### src/rtl/dfi_cmd_sequencer.sv
// dfi_cmd_sequencer: DDR command-side controller for a 1:2 DFI PHY.
// Runs power-up init, periodic auto-refresh and single host commands
// (req/ack) on command slot p0; slot p1 always carries NOP.
// Optional build macro: DFI_SEQ_DLL_RESET_EN (MRS with DLL reset, then a
// second MRS without it after the second init refresh).
module dfi_cmd_sequencer #(
    parameter int unsigned NUM_AD    = 13,
    parameter int unsigned NUM_BA    = 2,
    parameter int unsigned INIT_WAIT = 20000,
    parameter int unsigned TRP       = 2,
    parameter int unsigned TRFC      = 8,
    parameter int unsigned TMRD      = 2,
    parameter int unsigned TREFI     = 780,
    parameter logic [NUM_AD-1:0] MR_VALUE  = 13'h0022,
    parameter logic [NUM_AD-1:0] EMR_VALUE = 13'h0000
) (
    input  logic              sys_clk,
    input  logic              sys_rst_n,
    input  logic              host_req,
    input  logic              host_ras_n,
    input  logic              host_cas_n,
    input  logic              host_we_n,
    input  logic [NUM_AD-1:0] host_address,
    input  logic [NUM_BA-1:0] host_bank,
    output logic              host_ack,
    output logic              dfi_cs_n_p0,
    output logic              dfi_cs_n_p1,
    output logic              dfi_cke_p0,
    output logic              dfi_cke_p1,
    output logic              dfi_ras_n_p0,
    output logic              dfi_ras_n_p1,
    output logic              dfi_cas_n_p0,
    output logic              dfi_cas_n_p1,
    output logic              dfi_we_n_p0,
    output logic              dfi_we_n_p1,
    output logic [NUM_AD-1:0] dfi_address_p0,
    output logic [NUM_AD-1:0] dfi_address_p1,
    output logic [NUM_BA-1:0] dfi_bank_p0,
    output logic [NUM_BA-1:0] dfi_bank_p1,
    output logic              init_done,
    output logic              refresh_busy
);

    localparam int unsigned WAIT_A   = (INIT_WAIT > TRP) ? INIT_WAIT : TRP;
    localparam int unsigned WAIT_B   = (TRFC > TMRD) ? TRFC : TMRD;
    localparam int unsigned WAIT_MAX = (WAIT_A > WAIT_B) ? WAIT_A : WAIT_B;
    localparam int unsigned CW       = $clog2(WAIT_MAX + 1);
    localparam int unsigned TW       = $clog2(TREFI + 1);

`ifdef DFI_SEQ_DLL_RESET_EN
    localparam logic [NUM_AD-1:0] MR_FIRST = MR_VALUE | (NUM_AD'(1) << 8);
`else
    localparam logic [NUM_AD-1:0] MR_FIRST = MR_VALUE;
`endif

    typedef enum logic [4:0] {
        ST_RST_WAIT, ST_CKE_UP, ST_PREA, ST_WAIT_RP, ST_EMRS, ST_WAIT_EMR,
        ST_MRS, ST_WAIT_MR, ST_REF1, ST_WAIT_RF1, ST_REF2, ST_WAIT_RF2,
        ST_MRS2, ST_WAIT_MR2, ST_IDLE, ST_REF, ST_WAIT_REF, ST_HOST
    } state_t;

    state_t            state, state_next, arb;
    logic [CW-1:0]     cnt, cnt_next;
    logic [TW-1:0]     tmr, tmr_next;
    logic              timer_run, timer_run_next;
    logic              pending, pending_next;
    logic              expire, wait_done;
    int unsigned       lim;
    logic              cke_n;
    logic [3:0]        cmd_n;
    logic [NUM_AD-1:0] addr_n;
    logic [NUM_BA-1:0] bank_n;

    // Next-state, counters, refresh timer and next output values.
    // Outputs are registered from the next state so each state's command
    // appears on p0 during exactly the cycle the FSM occupies that state.
    always_comb begin
        state_next = state;
        cnt_next   = '0;
        expire     = timer_run && (tmr == TW'(TREFI - 1));
        arb        = (pending || expire) ? ST_REF : (host_req ? ST_HOST : ST_IDLE);
        case (state)
            ST_RST_WAIT:                          lim = INIT_WAIT;
            ST_WAIT_RP:                           lim = TRP;
            ST_WAIT_EMR, ST_WAIT_MR, ST_WAIT_MR2: lim = TMRD;
            ST_WAIT_RF1, ST_WAIT_RF2, ST_WAIT_REF: lim = TRFC;
            default:                              lim = 1;
        endcase
        wait_done = (cnt == CW'(lim - 1));

        case (state)
            ST_RST_WAIT: if (wait_done) state_next = ST_CKE_UP; else cnt_next = cnt + CW'(1);
            ST_CKE_UP:   state_next = ST_PREA;
            ST_PREA:     state_next = ST_WAIT_RP;
            ST_WAIT_RP:  if (wait_done) state_next = ST_EMRS; else cnt_next = cnt + CW'(1);
            ST_EMRS:     state_next = ST_WAIT_EMR;
            ST_WAIT_EMR: if (wait_done) state_next = ST_MRS; else cnt_next = cnt + CW'(1);
            ST_MRS:      state_next = ST_WAIT_MR;
            ST_WAIT_MR:  if (wait_done) state_next = ST_REF1; else cnt_next = cnt + CW'(1);
            ST_REF1:     state_next = ST_WAIT_RF1;
            ST_WAIT_RF1: if (wait_done) state_next = ST_REF2; else cnt_next = cnt + CW'(1);
            ST_REF2:     state_next = ST_WAIT_RF2;
`ifdef DFI_SEQ_DLL_RESET_EN
            ST_WAIT_RF2: if (wait_done) state_next = ST_MRS2; else cnt_next = cnt + CW'(1);
            ST_MRS2:     state_next = ST_WAIT_MR2;
            ST_WAIT_MR2: if (wait_done) state_next = ST_IDLE; else cnt_next = cnt + CW'(1);
`else
            ST_WAIT_RF2: if (wait_done) state_next = ST_IDLE; else cnt_next = cnt + CW'(1);
`endif
            ST_IDLE:     state_next = arb;
            ST_REF:      state_next = ST_WAIT_REF;
            // Arbitrating in the last wait cycle lets the next command land
            // exactly TRFC+1 cycles after the refresh.
            ST_WAIT_REF: if (wait_done) state_next = arb; else cnt_next = cnt + CW'(1);
            ST_HOST:     state_next = ST_IDLE;
            default:     state_next = ST_RST_WAIT;
        endcase

        // An expiry taken straight into ST_REF never shows up as pending.
        pending_next   = (state_next == ST_REF) ? 1'b0 : (pending || expire);
        timer_run_next = timer_run || (state_next == ST_IDLE);
        tmr_next       = (!timer_run || expire) ? '0 : tmr + TW'(1);

        cke_n  = (state_next != ST_RST_WAIT);
        cmd_n  = 4'b1111;
        addr_n = '0;
        bank_n = '0;
        case (state_next)
            ST_PREA: begin cmd_n = 4'b0010; addr_n[10] = 1'b1; end
            ST_EMRS: begin cmd_n = 4'b0000; bank_n = NUM_BA'(1); addr_n = EMR_VALUE; end
            ST_MRS:  begin cmd_n = 4'b0000; addr_n = MR_FIRST; end
            ST_MRS2: begin cmd_n = 4'b0000; addr_n = MR_VALUE; end
            ST_REF1, ST_REF2, ST_REF: cmd_n = 4'b0001;
            ST_HOST: begin
                cmd_n  = {1'b0, host_ras_n, host_cas_n, host_we_n};
                addr_n = host_address;
                bank_n = host_bank;
            end
            default: ;
        endcase
    end

    // FSM state, wait counter and refresh timer registers.
    always_ff @(posedge sys_clk or negedge sys_rst_n) begin
        if (!sys_rst_n) begin
            state     <= ST_RST_WAIT;
            cnt       <= '0;
            tmr       <= '0;
            timer_run <= 1'b0;
            pending   <= 1'b0;
        end else begin
            state     <= state_next;
            cnt       <= cnt_next;
            tmr       <= tmr_next;
            timer_run <= timer_run_next;
            pending   <= pending_next;
        end
    end

    // Registered DFI command slots and status outputs.
    always_ff @(posedge sys_clk or negedge sys_rst_n) begin
        if (!sys_rst_n) begin
            dfi_cke_p0     <= 1'b0;
            dfi_cke_p1     <= 1'b0;
            {dfi_cs_n_p0, dfi_ras_n_p0, dfi_cas_n_p0, dfi_we_n_p0} <= 4'b1111;
            {dfi_cs_n_p1, dfi_ras_n_p1, dfi_cas_n_p1, dfi_we_n_p1} <= 4'b1111;
            dfi_address_p0 <= '0;
            dfi_address_p1 <= '0;
            dfi_bank_p0    <= '0;
            dfi_bank_p1    <= '0;
            host_ack       <= 1'b0;
            init_done      <= 1'b0;
            refresh_busy   <= 1'b0;
        end else begin
            dfi_cke_p0     <= cke_n;
            dfi_cke_p1     <= cke_n;
            {dfi_cs_n_p0, dfi_ras_n_p0, dfi_cas_n_p0, dfi_we_n_p0} <= cmd_n;
            {dfi_cs_n_p1, dfi_ras_n_p1, dfi_cas_n_p1, dfi_we_n_p1} <= 4'b1111;
            dfi_address_p0 <= addr_n;
            dfi_address_p1 <= '0;
            dfi_bank_p0    <= bank_n;
            dfi_bank_p1    <= '0;
            host_ack       <= (state_next == ST_HOST);
            init_done      <= init_done || (state_next == ST_IDLE);
            refresh_busy   <= pending_next ||
                              (state_next inside {ST_REF1, ST_WAIT_RF1, ST_REF2,
                                                  ST_WAIT_RF2, ST_REF, ST_WAIT_REF});
        end
    end

endmodule

### config.mk
export PLATFORM = ihp-sg13g2
export DESIGN_NAME = dfi_cmd_sequencer
export DESIGN_NICKNAME = d
export VERILOG_FILES = /design/src/rtl/dfi_cmd_sequencer.sv
export SDC_FILE = /design/constraint.sdc
export NUM_CORES = 1
export LEC_CHECK = 0
export BUFFER_PORTS_ARGS = -buffer_cell sg13g2_buf_2
export CORE_MARGIN = 35
export CORE_UTILIZATION = 55
export CTS_CLUSTER_DIAMETER = 40
export DETAILED_ROUTE_END_ITERATION = 16
export PLACE_DENSITY = 0.85
export SLEW_MARGIN = 0
export SYNTH_ARGS = -nofsm -noshare
export SYNTH_HDL_FRONTEND = slang
export SYNTH_SLANG_ARGS = --single-unit
### constraint.sdc
create_clock -name sys_clk -period 2.2 [get_ports sys_clk]
set_input_delay 0.33 -clock sys_clk [delete_from_list [all_inputs] [get_ports sys_clk]]
set_output_delay 0.33 -clock sys_clk [all_outputs]
set_load 0.005 [all_outputs]
* Yosys cells after proc, flatten, opt, wreduce, memory -nomap -nowiden
Memory sizes are Yosys's and may differ from the RTL's. Cells that the tools add are included. W data, S select, Z words.
Storage, ports and cells: bits in registers 55, bits of input ports 21, output and inout bits 43, memories 1, word-level logic and storage cells 81, ROM bits 256
Operators by class: $add $sub $neg 3, muxes and demuxes 19, eq/ne operators 29, reduce and logical (&&, ||, !) cells 14
Memory list:
- (name not given) | depth 32, bits a word 8, rd ports 1, clocked after Yosys merged registers in 0, wr ports 0, line 82 | case (state)
Operators by type and width (number):
- $pmux W5 S16 | 1
- $eq A5 B4 Y1 const B | 13
- $mux W5 | 9
- $eq A5 B3 Y1 const B | 6
- $mux W15 | 2
- $eq A5 B5 Y1 const B | 4
- $pmux W10 S2 | 1
- $pmux W4 S4 | 1
- $add A15 B1 Y15 const B | 1
- $eq A15 B15 Y1 | 1
- $eq A5 B2 Y1 const B | 3
- $sub A15 B1 Y15 const B | 1
- $add A10 B1 Y10 const B | 1
- $eq A10 B10 Y1 const B | 1
- $mux W10 | 1
- $reduce_or A7 Y1 | 1
- $reduce_bool A6 Y1 | 1
- $reduce_or A3 Y1 | 2
- $eq A5 B1 Y1 const B | 1
- $logic_not A5 Y1 | 1
- $logic_or A1 B1 Y1 | 5
- $reduce_bool A5 Y1 | 1
- $pmux W2 S2 | 1
- $mux W2 | 1
- 5 further kinds | 5

* Depth between registers and ports, before layout
Gate-level depths: netlist of the first run.
depth after elaboration 9, gate-level depth with buffers 12, mapped depth without buffers 10

* Worst setup path after synthesis of the first run
OpenSTA, ideal clock, no wires.
path type register -> register, from reg state[3], to reg dfi_cke_p1, buffers on the path 1, library setup time 0.124 ns, period minus slack after synthesis 1.718 ns, arrival 1.594 ns, stages on the path, launching flop included 10, data required time 2.076 ns, slack 0.482 ns, cell sequence dfrbpq_1 > buf_8 > or3_1 > and4_1 > or4_1 > nor4_2 > nand3_1 > xnor2_1 > a21o_1 > or4_1
On the way: cells in the longest elaborated chain, start to end 6, elaborated cells on any way between the ends 28, those cells by class add/sub (1); eq/ne (16); mux (8); reduce/logical (2); memory (1)
RTL lines:
- from (decl) | line 62 | state_t state, state_next, arb;
- from (signal assigned) | line 152 | state <= state_next;
- $mem_v2 Z32 W8
- $sub A15 B1 Y15 | line 89 | wait_done = (cnt == CW'(lim - 1));
- $eq A15 B15 Y1 | line 89
- $mux W5 (tied with other cells) | line 114 | ST_WAIT_REF: if (wait_done) state_next = arb; else cnt_next = cnt + CW'(1);
- $pmux W5 S16 * | line 91 | case (state)
- net state_next[2] | line 62
- $reduce_bool A5 Y1 * | line 124 | cke_n = (state_next != ST_RST_WAIT);
- net cke_n | line 69 | logic cke_n;
- to (signal assigned) | line 176 | dfi_cke_p1 <= cke_n;
- to (decl) | line 29 | output logic dfi_cke_p1,
The timed path passes the listed nets; every way through them passes the cells marked *.

* Worst setup path after layout of the first run
from reg state[1], to reg dfi_address_p0[6]
On the way: cells in the longest elaborated chain, start to end 8, elaborated cells on any way between the ends 32, those cells by class add/sub (1); eq/ne (19); mux (9); reduce/logical (2); memory (1)
RTL lines:
- $mem_v2 Z32 W8
- $sub A15 B1 Y15 | line 89
- $eq A15 B15 Y1 | line 89
- $mux W5 (tied with other cells) | line 114
- $pmux W5 S16 * | line 91
- net state_next[0] | line 62
- $eq A5 B4 Y1 or $eq A5 B3 Y1 (tied branches) | line 128 | case (state_next)
- $reduce_or A2 Y1 (no source line)
- $pmux W10 S2 * | line 128
- net addr_n[6] | line 71 | logic [NUM_AD-1:0] addr_n;
- to (signal assigned) | line 179 | dfi_address_p0 <= addr_n;
- to (decl) | line 36 | output logic [NUM_AD-1:0] dfi_address_p0,
Marks and branches as above.

==> reports/results.txt, run 1 <==
Setup repair after global routing left no endpoint under its margin. For the final antenna-violating net count, the log shows 0. Setup total negative slack on the finished layout was measured at 0 ns.

The net switching power figure came out at 0.216 mW. The run finished with clean final reports. The run gives 9 as the number of buffers inserted during clock tree synthesis. The number of max-cap violations is 0, and the clock transition time at the flip-flop clock pins of the worst setup and hold paths is 0.05 ns. The logs give 2690 um^2 for the register cell area after layout and 302 for the number of cells produced by synthesis.

The worst hold path was traced through 2 stages. By startpoint and endpoint, the worst setup path is classified as register to register. Subtracting the final worst setup slack from the clock period gives 2.03 ns. The nature of the critical path endpoint is a register. Counting every sink on the clock net gives 55.

The max-fanout violation count was 0; the share of cells above drive strength 1 was 16.7%. The number of nets at the end of the flow was 387. TritonCTS built the clock tree. The setup fix buffers added after clock tree synthesis is 0, and the largest net degree at the start of global routing is 9.

The number of synthesis warnings came out at 1. The critical path starts at state[1]. Counting along the longest clock path gives a buffer depth of 2.

The number of cell rows is 24, and the total number of H-tree levels is 3. During placement, the flow inserted port buffers numbering 44. The delay contributed by the slowest stage of the critical path was 0.28 ns; the number of hold buffers added after cts was 0.

Counting cells, the worst reg-to-reg path comes to 12. Of the post-synthesis cell area, the part taken by muxes is 0.358%. Clock skew on the completed layout was measured at 0.00312 ns. The highest routing layer actually used was Metal4. The fmax is 493 MHz, and the routed length per instance is 26.6 um. Summing the areas of all xor and xnor instances in the mapped netlist gives 6.88% of the synthesized area. The design received a total of 0 well taps at floorplan. At the later pin of the worst-skew pair, clock insertion delay measures 0.23 ns. For the pin with the worst max-slew slack, the measured transition is 0.296 ns. Switching power as a share of total power: 12.7%. The logs give 2.31 ns for the required time at the worst-slack endpoint and 0 for the number of antenna violations at the first check in global routing.

The worst path uses 92.2% of the clock period. The number of endpoints failing setup at the final stage is 0, and the maximum ir drop on the vdd rail is 2.23 mV. The global router's overall resource usage is 4.77%. The tools report the initial core utilization as 58.4%.

0 antenna diodes ended up in the layout. Static leakage power: 220 nW. The number of global-route vias before repair is 2190. For this design the ratio of total power to cell area is 303 nW/um^2. After detailed placement, the total cell area comes to 5480 um^2. The wire length reported by the detailed router is 9710 um, and the final-report hold violation count is 0. Gates resized during post-CTS repair numbered 0. Each instance of the synthesized netlist takes up on average 16.8 um^2. Before antenna repair, the detailed router went through 4 iterations. In the routed design, unresolved DRC markers number 0.

For this block, wires on Metal2 add up to 5190 um. Once layout is complete, the utilization of the core stands at 64.8%. Summing the areas of all compound-gate instances in the mapped netlist gives 8.17% of the synthesized area.

The detailed router finished its first iteration with 165 violations. In this run the tightest slew margin relative to its limit is 88.2%. Clock share of power: 20.3%. Critical register-to-register path startpoint: state[1]. Using the TritonRoute via totals, the vias-per-cell ratio works out to 5.89. Of all nets on the critical path, the largest fanout is 8. Slack of the worst reg-to-reg path: 0.17 ns. Per report_power, the combinational group accounts for 2.0% of the total. Of the total synthesized cell area, the portion taken by AND, OR, NAND and NOR gates is 23.6%. Counting the fill cells in the layout gives 422. The critical path goes through buf_1, nor4_2, nor3_1, or4_1, nor4_2, o21ai_1, a21o_2, inv_4, nand2_2, inv_4, buf_1, and2_1. The sequential cell fraction of total power is 77.7%, and the placed wire-length estimate after detailed placement is 8050 um.

The master of the slowest instance on the critical path was sg13g2_nor4_2. Detailed routing inserted a total of 2149 vias. STA puts the critical path data arrival time at 2.14 ns. The standard cell core area was 8670 um^2; the vertical die dimension was 166 um. Synthesis inferred 55 register bits. The routed design uses 357 um of Metal4 wire. The gate family responsible for the most delay along the worst path was simple AND/OR/NAND/NOR gates.

The tools report the global-route wire length before repair as 14900 um. Number of pins exceeding their max-slew limit in the final report: 0. The cell internal power dissipation is 1.49 mW, and the count of cell types in the netlist is 35. The count of buffering cells on the critical path with inverters included works out to 4. The die covers 27500 um^2. The startpoint identified for the worst hold timing path is host_ras_n.

The routed length on Metal3 is 4160 um, and the hold slack is 0.237 ns. The worst setup path is launched from a register. For hold timing, the worst endpoint is dfi_ras_n_p0. From left edge to right edge, the die measures 166 um.

For the I/O pin count, the log shows 64. The largest family of logic cells by synthesized area was simple AND/OR/NAND/NOR gates. The netlist area before placement was 5060 um^2. The tools report the buffer cell driving the clock tree root as sg13g2_buf_4. After synthesis, flip-flops and latches occupy 53.2% of the total area. Power comes to 1.70 mW. After routing the design area is 5620 um^2. The min-delay analysis places its worst path in the category primary input to register.

In the final layout, the multi-input gates occupy 1980 um^2. Aggregate global routing overflow: 0. The endpoint of the worst register-to-register path was dfi_address_p0[6]. The synthesis-to-finish area growth was 10.9%. For the global placer's final weighted congestion, the log shows 0.537.
[cell families (layout without fill, tap and decap cells)]
logic type / Yosys count / count (layout)
AOI/OAI and AO/OA: 40 / 40
DFF: 55 / 55
muxes: 1 / 1
and+or+nand+nor: 132 / 132
other: 2 / 19
buffers and inverters: 48 / 94
xor gates and xnor gates: 24 / 24
[sequential cells by signal, indices dropped and copies added, names as in the netlist]
signal	flops
refresh_busy	1
cnt	15
dfi_ras_n_p0	1
dfi_cs_n_p0	1
timer_run	1
dfi_we_n_p0	1
dfi_cke_p1	1
pending	1
dfi_address_p0	13
state	5
init_done	1
host_ack	1
dfi_bank_p0	2
dfi_cas_n_p0	1
tmr	10
[power groups by stage]
| stage | sequential, mW | combinational [mW] | clock [mW] |
|---|---|---|---|
| after floorplan | 1.34 | 0.0101 | 0 |
| after global placement | 1.34 | 0.0307 | 0 |
| after detailed placement | 1.34 | 0.0316 | 0 |
| after CTS | 1.32 | 0.0317 | 0.364 |
| after global routing | 1.32 | 0.0399 | 0.394 |
| final | 1.32 | 0.0344 | 0.346 |
[synth_stat cells]
master	count	area share [%]
sg13g2_a221oi_1	4	1.1
sg13g2_tielo	1	0.14
sg13g2_or2_1	6	1.1
sg13g2_a21o_1	6	1.5
sg13g2_or3_1	1	0.25
sg13g2_nand3b_1	2	0.50
sg13g2_buf_8	2	0.93
sg13g2_nand4_1	4	0.86
sg13g2_nand2_2	1	0.21
sg13g2_xnor2_1	12	3.4
sg13g2_buf_2	2	0.36
sg13g2_xor2_1	12	3.4
sg13g2_buf_4	2	0.57
sg13g2_dfrbpq_1	55	53
sg13g2_nor4_1	4	0.86
sg13g2_and3_1	3	0.75
sg13g2_a22oi_1	1	0.21
sg13g2_buf_1	24	3.4
sg13g2_nand2b_1	10	1.8
sg13g2_and2_1	14	2.5
sg13g2_and4_1	3	0.86
sg13g2_nand2_1	18	2.6
sg13g2_inv_4	2	0.43
sg13g2_a21oi_1	14	2.5
sg13g2_o21ai_1	14	2.5
sg13g2_nor2b_1	5	0.90
sg13g2_inv_1	16	1.7
sg13g2_nor4_2	2	0.86
sg13g2_nand3_1	7	1.3
sg13g2_nor2_1	41	5.9
sg13g2_nor3_1	6	1.1
sg13g2_mux2_1	1	0.36
sg13g2_or4_1	5	1.4
sg13g2_tiehi	1	0.14
sg13g2_a21o_2	1	0.29
[cells in the final DEF (no fill, tap or decap), drive strengths merged, types with 4 or more instances in the layout]
master / count
buf: 75
dfrbpq: 55
nor2: 41
nand2: 19
inv: 19
tielo: 15
a21oi: 14
and2: 14
o21ai: 14
xnor2: 12
xor2: 12
nand2b: 10
nand3: 7
a21o: 7
or2: 6
nor3: 6
nor4: 6
nor2b: 5
or4: 5
a221oi: 4
nand4: 4
tiehi: 4
[per-layer routing]
metal | up-vias | track usage, %
Metal1 | 1129 | -
Metal2 | 965 | 12.0
Metal3 | 55 | 7.49
Metal4 | 0 | 0
Metal5 | - | 0
[area by class of cell]
cell class | instances | area share [%]
flip-flops and latches | 55 | 48.0
multi-input cells | 197 | 35.2
repair buffers | 66 | 10.0
tie cells | 19 | 2.45
clock buffers | 9 | 2.33
inverters | 18 | 1.94
clock inverters | 1 | 0.0969
[worst max path at each step]
stage                              to  slack [ns]  cells past startpoint
global route        dfi_address_p0[6]        0.01                     12
finish              dfi_address_p0[6]        0.17                     12
detailed placement  dfi_address_p0[6]        0.19                     12
global placement    dfi_address_p0[7]        0.29                     12
CTS                 dfi_address_p0[6]        0.18                     12
floorplan                  dfi_cke_p1        0.48                      9
[metrics by stage]
stage | setup WS [ns] | cells
floorplan | 0.482 | 319
global placement | 0.286 | 355
detailed placement | 0.194 | 355
CTS | 0.179 | 365
global route | 0.0133 | 365
finish | 0.172 | 365
No activity file was read; power rests on OpenSTA's default activity.
==> inputs of run 2 (changes only) <==
--- a/config.mk
+++ b/config.mk
@@ -5,6 +5,7 @@
 export SDC_FILE = /design/constraint.sdc
 export NUM_CORES = 1
 export LEC_CHECK = 0
+export ABC_AREA = 1
 export BUFFER_PORTS_ARGS = -buffer_cell sg13g2_buf_2
 export CORE_MARGIN = 35
 export CORE_UTILIZATION = 55
==> run 2 against run 1 <==
  * Sequential share of layout area up 1.0 points
  * Synthesized cell count up 10%
  * Critical path type unchanged
  * Flip-flop and latch count unchanged
  * Highest routed layer is now Metal5
==> reports/results.txt, run 2 <==
The flow ran to the end, and the final reports show no timing, DRC or antenna violations. Hold repair after CTS inserted 0 buffers. Synthesis inferred 55 register bits. The logs give 27100 um^2 for the floorplan die area and 8530 um^2 for the standard cell core area.

The area share of the leading cell type in the synthesized netlist is 54.8%. The tools report the setup slack of the critical path after layout as 0.251 ns. The commonest cells after synthesis are 55 x sg13g2_dfrbpq_1, 54 x sg13g2_nor2_1, 51 x sg13g2_inv_1. The run gives 3.45 mV as the maximum ir drop on the vdd rail. Worst min-delay path class: primary input to register. Final-report hold violation count: 0. Counting I/O delays and the setup requirement, the final critical path takes 1.95 ns. For the count of clock tree sinks, the log shows 55.

The worst hold path begins at host_we_n. The first global-routing pass estimated 15100 um of wire. The logs give 513 MHz for the fmax and 0 for the setup fix buffers added after clock tree synthesis. The repair_antennas step left the layout with diodes totalling 0.

TritonCTS built the clock tree. In the global route stage, Metal4 resource usage came out at 0.0500%. The run gives 29 as the count of cell types in the netlist. The leading cell type in the layout, fill and taps excluded is sg13g2_dfrbpq_1. The buffer cell driving the clock tree root was sg13g2_buf_4. For the pin with the worst max-slew slack, the measured transition is 0.341 ns.

In this run the mean area of a mapped cell was 14.8 um^2. The tools report the register area share after synthesis as 54.8%. The logs give 1 for the number of synthesis warnings and 333 for the number of cells produced by synthesis.

The vertical die dimension is 165 um, and the share of cells above drive strength 1 is 18.0%. For the placed wire-length estimate after detailed placement, the log shows 8030 um. sg13g2_dfrbpq_1 is the most common cell in the netlist. The tools report the aggregate global routing overflow as 0. The critical path start-end classification is register to register.

The run gives 4 as the count of TritonRoute iterations in the first routing pass. Nature of the critical path endpoint: a register. The number of cell rows was 24; the ratio of total power to cell area was 507 nW/um^2. For the worst-skew pair, the clock arrives at the later sink with an insertion delay of 0.23 ns. The largest registers in the layout are cnt: 15 flops, dfi_address_p0: 13 flops, tmr: 10 flops.

The worst setup path is launched from a register. Number of DRC markers in iteration 0: 92. Buffers placed on the I/O ports in this run total 44. Global placer's final weighted congestion: 0.562.

Of all nets on the critical path, the largest fanout is 7. By area the synthesized netlist is led by sg13g2_dfrbpq_1 55%, sg13g2_nor2_1 8.0%, sg13g2_nand2_1 5.8%, sg13g2_inv_1 5.6%, sg13g2_nor3_1 5.2%. In the routed design, unresolved DRC markers number 0.

Pin placement for this block handled 64 I/O pins. Setup violations remaining at the end of the flow were counted as 0. Routing usage on Metal3: 8.44%. The setup TNS after final layout came out at 0 ns. The wire length reported by the detailed router was 9750 um.

The number of pins exceeding their max-slew limit in the final report was 0; the Metal2 routing resource usage after global routing was 11.7%. In this run the cell area of the synthesized design comes to 4920 um^2. The static leakage power was 215 nW; the total number of vias was 2201. The count of nets left with antenna violations once routing finished came out at 0. The detailed-route vias per instance was 5.59; the total of fill cells in the finished design was 441.

The register with the most flip-flops in the layout has 15 of them. The critical register-to-register path startpoint was state[1]. Setup repair after global routing left no endpoint under its margin. The area growth from synthesis to layout is 11.9%. Data on the critical path is required at its endpoint by 2.30 ns. The max-fanout violation count is 0, and the overall die width is 165 um. The data arrival time of the worst path is 2.05 ns, and the total number of H-tree levels is 3.

The number of global-route vias before repair is 2295. The setup check on the worst reg-to-reg path leaves a slack of 0.25 ns. Tap insertion was completed with 0 tapcells.

The run gives 0 as the number of antenna violations at the first check in global routing. Register ranked first by flip-flop count: cnt. In this run, CTS created clock tree buffers numbering 9. Measured against its own limit, the worst slew margin works out to 86.4%.

The tool flagged a number of max-cap violations equal to 0. Endpoint of the worst register-to-register path: refresh_busy. For the worst setup timing slack at the placement stage, the log shows 0.366 ns. The layer with the highest usage after global routing was Metal2. Counting along the longest clock path gives a buffer depth of 2. Of all cell types, the one taking the most synthesized area is sg13g2_dfrbpq_1. Dividing the final minimum period by the clock period gives 88.6%. The number of cells traversed by the worst hold path was 2; the clock skew after layout was 0.0113 ns. The tools report the number of nets at the end of the flow as 416. The largest net degree at the start of global routing was 9. For this run, the leading register cell type out of synthesis is sg13g2_dfrbpq_1. After detailed routing, the average wire length per cell comes to 24.8 um. The global router's overall resource usage was 4.96%; the number of instances resized during post-cts repair was 0. The top cell types in the final layout, fill and taps aside, are 55 x sg13g2_dfrbpq_1, 54 x sg13g2_nor2_1, 52 x sg13g2_inv_1, 44 x sg13g2_buf_2, 39 x sg13g2_nand2_1.

Measured in cells, the most critical reg-to-reg path has a length of 16. The path with the worst hold slack has its endpoint at dfi_we_n_p0. The clock transition time at the flip-flop clock pins of the worst setup and hold paths works out to 0.06 ns.

The initial core utilization is 57.6%.
## run 2: cell types whose count changed after synthesis, moves of 6 or more
cell,before,now
sg13g2_inv_1,16,51
sg13g2_xnor2_1,12,1
sg13g2_nor2b_1,5,14
sg13g2_and2_1,14,1
sg13g2_o21ai_1,14,3
sg13g2_or2_1,6,0
sg13g2_nand3_1,7,19
sg13g2_a21oi_1,14,7
sg13g2_nor3_1,6,28
sg13g2_xor2_1,12,0
sg13g2_nand2_1,18,39
sg13g2_nor2_1,41,54
## run 2: worst max-delay path, cell delays in order (launching register included)
cell	delay (ns)
sg13g2_dfrbpq_1	0.24
sg13g2_inv_4	0.06
sg13g2_nor2_1	0.06
sg13g2_nand2b_1	0.09
sg13g2_nand3_1	0.14
sg13g2_nor2_2	0.12
sg13g2_nand2_1	0.07
sg13g2_nand2_1	0.04
sg13g2_nor2b_2	0.13
sg13g2_nand2_2	0.12
sg13g2_nand2_1	0.05
sg13g2_nand2_1	0.08
sg13g2_a21oi_1	0.13
sg13g2_nand2_1	0.15
sg13g2_nor3_2	0.14
sg13g2_nand3_1	0.12
sg13g2_nand2_1	0.06
## run 2: per-stage QoR
step	power, mW	util [%]	std cells	cell area, um^2	hold WS [ns]
2_1_floorplan	2.19	-	350	5040	0.246
3_5_place_dp	2.43	62.8	384	5360	0.264
5_1_grt	2.94	64.4	394	5500	0.218
3_3_place_gp	2.41	62.8	384	5360	0.260
6_report	2.79	64.4	394	5500	0.239
4_1_cts	2.79	64.4	394	5500	0.230
## run 2: layout make-up
type                    count  area, um^2  share of cell area (%)
flip-flops and latches     55        2690                    49.0
multi-input cells         201        1750                    31.8
repair buffers             55         479                    8.71
inverters                  54         303                    5.51
tie cells                  19         138                    2.51
clock buffers               9         131                    2.38
clock inverters             1        5.44                  0.0990
## run 2: power breakdown
group          internal (mW)  switching (mW)
Combinational          0.289           0.558
Clock                  0.152           0.203
Sequential              1.53          0.0573
## run 2: worst max-delay path by stage
stage,startpoint,end,cells past startpoint
2_1_floorplan,state[3],dfi_cas_n_p0,17
3_3_place_gp,state[3],refresh_busy,16
3_5_place_dp,state[0],refresh_busy,15
4_1_cts,state[1],refresh_busy,16
5_1_grt,state[0],refresh_busy,15
6_report,state[1],refresh_busy,16
## run 2: kinds of logic (layout without fill, tap and decap cells)
family	count (synthesis)	count (layout)	synth area share (%)
XOR/XNOR	1	1	0.295
AO/OA/AOI/OAI	16	16	3.40
buffers and inverters	75	119	9.30
AND/OR/NAND/NOR	184	184	31.9
flip-flops	55	55	54.8
other	2	19	0.295
## run 2: metal layers
metal / part of all wire (%) / wire [um]
Metal2: 50 / 4880
Metal3: 46 / 4530
Metal4: 3.5 / 338
Metal5: 0.021 / 2
==> inputs of run 3 (changes only) <==
==> constraint.sdc (replaced) <==
create_clock -name sys_clk -period 2.15 [get_ports sys_clk]
set_input_delay 0.3225 -clock sys_clk [delete_from_list [all_inputs] [get_ports sys_clk]]
set_output_delay 0.3225 -clock sys_clk [all_outputs]
set_load 0.005 [all_outputs]
==> run 3 against run 2 <==
  * First-iteration DRC count up 39%
  * Clock skew about the same
  * Register-to-register slack worse by 0.06 ns
  * Core utilization up 0.11 points
  * Routed wire length down 1.4%
  * Via count down 0.36%
  * Worst setup slack worse by 0.062 ns
  * Critical endpoint unchanged
==> reports/results.txt, run 3 (same netlist as run 2, synthesis figures left out) <==
The ratio of total power to cell area is 524 nW/um^2. The logs give 0 for the number of pins exceeding their max-slew limit in the final report and 4.62 mV for the maximum ir drop on the vdd rail. The flow inserted 0 tap cells. After floorplanning, the core was divided into 24 placement rows. The setup TNS after final layout was 0 ns. The vertical die dimension was 165 um; the fmax was 510 MHz. The startpoint identified for the worst hold timing path is host_we_n. The number of buffers inserted during clock tree synthesis came out at 9. STA puts the critical path data required time at 2.27 ns. The flow ran to the end, and the final reports show no timing, DRC or antenna violations. The run gives 2690 um^2 as the register cell area after layout. In the final layout, the multi-input gates occupy 1750 um^2. The logs give 57.6% for the initial core utilization and 0 for the max-fanout violation count. After detailed routing, the number of vias per cell comes to 5.55. The nature of the critical path endpoint is a register. The count of clock tree sinks came out at 55. The setup fix buffers added after clock tree synthesis was 0.

0 antenna diodes ended up in the layout. The worst pin sits at a relative slew slack of 86.3%. For the clock skew after layout, the log shows 0.0109 ns.

The final antenna-violating net count was 0; the number of flip-flops in the largest register was 15. The transition at the pin with the smallest max-transition slack works out to 0.342 ns. The critical path start-end classification is register to register.

During placement, the flow inserted port buffers numbering 44. The number of max-cap violations is 0. The count of TritonRoute iterations in the first routing pass was 4; the number of nets at the end of the flow was 417.

Buffer cell driving the clock tree root: sg13g2_buf_4. The share of cells above drive strength 1 is 18.2%, and the floorplan die area is 27100 um^2. The routed layout has 2193 vias. The logs give 0.561 for the global placer's final weighted congestion and 14200 um for the global-route wire length before repair. The number of global-route vias before repair was 2151; the I/O pin count was 64. The number of buffers on the longest clock path came out at 2.

Number of antenna violations at the first check in global routing: 0. Buffers inserted to repair hold after CTS numbered 0. The H-tree was split into 3 levels.

For the final-report hold violation count, the log shows 0. For the worst setup path, the data arrival time is 2.08 ns. The total DRC errors in the routed layout was 0; the aggregate global routing overflow was 0.

Synthesis-to-finish area growth: 12.1%. The min-delay analysis places its worst path in the category primary input to register. For the finished layout, the period the worst path requires is 1.96 ns. After layout, the worst setup slack is 0.189 ns. Detailed placement ended at an HPWL of 7860 um. The portion of the clock cycle consumed by the worst path in the final layout came out at 91.2%. The floorplan step defined a core boundary enclosing 8530 um^2. Setup violations remaining at the end of the flow were counted as 0. For the wire length reported by the detailed router, the log shows 9620 um. TritonCTS built the clock tree.

The largest registers in the layout are cnt: 15 flops, dfi_address_p0: 13 flops, tmr: 10 flops. Along the worst path, the maximum fanout reaches 6. The die is 165 um wide.

In the global route stage, overall resource usage came out at 4.78%. The clock transition time at the flip-flop clock pins of the worst setup and hold paths came out at 0.06 ns. Setup repair after global routing left no endpoint under its margin.

cnt holds more flip-flops than any other register. Clock latency on the worst-skew pair, taken at its later pin, is 0.24 ns. The largest net degree at the start of global routing was 9. The worst setup timing slack at the placement stage was 0.243 ns. For this block, the initial DRC count from the detailed router was 128.

The top cell types in the final layout, fill and taps aside, are 55 x sg13g2_dfrbpq_1, 54 x sg13g2_nor2_1, 52 x sg13g2_inv_1, 45 x sg13g2_buf_2, 39 x sg13g2_nand2_1. The tools report the total of fill cells in the finished design as 423. Timing startpoint of the critical path: state[1]. STA classifies the critical path startpoint as a register. The static leakage power is 218 nW. The number of instances resized during post-cts repair is 0.

The library cell used most frequently in the layout, excluding fill and tap cells, is sg13g2_dfrbpq_1. The critical register-to-register path startpoint was state[1]. After detailed routing, the average wire length per cell comes to 24.4 um.
run 3: cell count changes in the layout (fill, tap and decap cells not counted):
cell          change
sg13g2_buf_2      +1
run 3: stage by stage:
step                      hold WS (ns)  instances  total power, mW  instance area [um^2]  util [%]
after floorplan                  0.246        350             2.24                  5040         -
after global placement           0.261        382             2.47                  5350      62.7
after detailed placement         0.271        382             2.49                  5350      62.7
after CTS                        0.211        392             2.85                  5480      64.3
after global routing             0.202        395             3.03                  5510      64.5
final                            0.223        395             2.89                  5510      64.5
run 3: area by class of cell:
cell class              count  area share, %
repair buffers             56           8.86
clock buffers               9           2.37
multi-input cells         201           31.8
clock inverters             1         0.0988
inverters                  54           5.50
flip-flops and latches     55           48.9
tie cells                  19           2.50
run 3: worst paths after layout:
| path | end | cells past startpoint | slack, ns |
|---|---|---|---|
| hold / removal | dfi_we_n_p0 | 2 | 0.22 |
| hold reg to reg | tmr[0] | 1 | 0.29 |
| setup / recovery | refresh_busy | 16 | 0.19 |
| setup reg to reg | refresh_busy | 16 | 0.19 |
| max in group asynchronous | refresh_busy | 3 | 1.28 |
| min in group asynchronous | dfi_address_p0[11] | 1 | 0.33 |
run 3: report_power, final:
| group | internal (mW) | total (mW) | switching (mW) |
|---|---|---|---|
| Sequential | 1.56 | 1.62 | 0.0565 |
| Clock | 0.156 | 0.360 | 0.204 |
| Combinational | 0.318 | 0.907 | 0.589 |
run 3: layer usage:
metal   wire [um]  vias up  part of all wire, %  global-route usage [%]
Metal2       4820      953                   50                    11.1
Metal5         55        -                 0.57                       0
Metal3       4370       56                   45                    8.22
Metal4        371       11                  3.9                  0.0667
Metal1          -     1173                    -                       -
run 3: critical path: stages, from the launching register on:
cell	delay, ns
sg13g2_dfrbpq_1	0.24
sg13g2_inv_4	0.06
sg13g2_nor2_1	0.06
sg13g2_nand2b_1	0.11
sg13g2_nand3_1	0.15
sg13g2_nor2_2	0.13
sg13g2_nand2_1	0.07
sg13g2_nand2_1	0.05
sg13g2_nor2b_2	0.15
sg13g2_nand2_2	0.12
sg13g2_buf_2	0.11
sg13g2_nor3_1	0.25
sg13g2_nor2b_1	0.08
sg13g2_nand2_1	0.08
sg13g2_nor2_1	0.06
sg13g2_a21oi_1	0.07
sg13g2_nand2_1	0.06
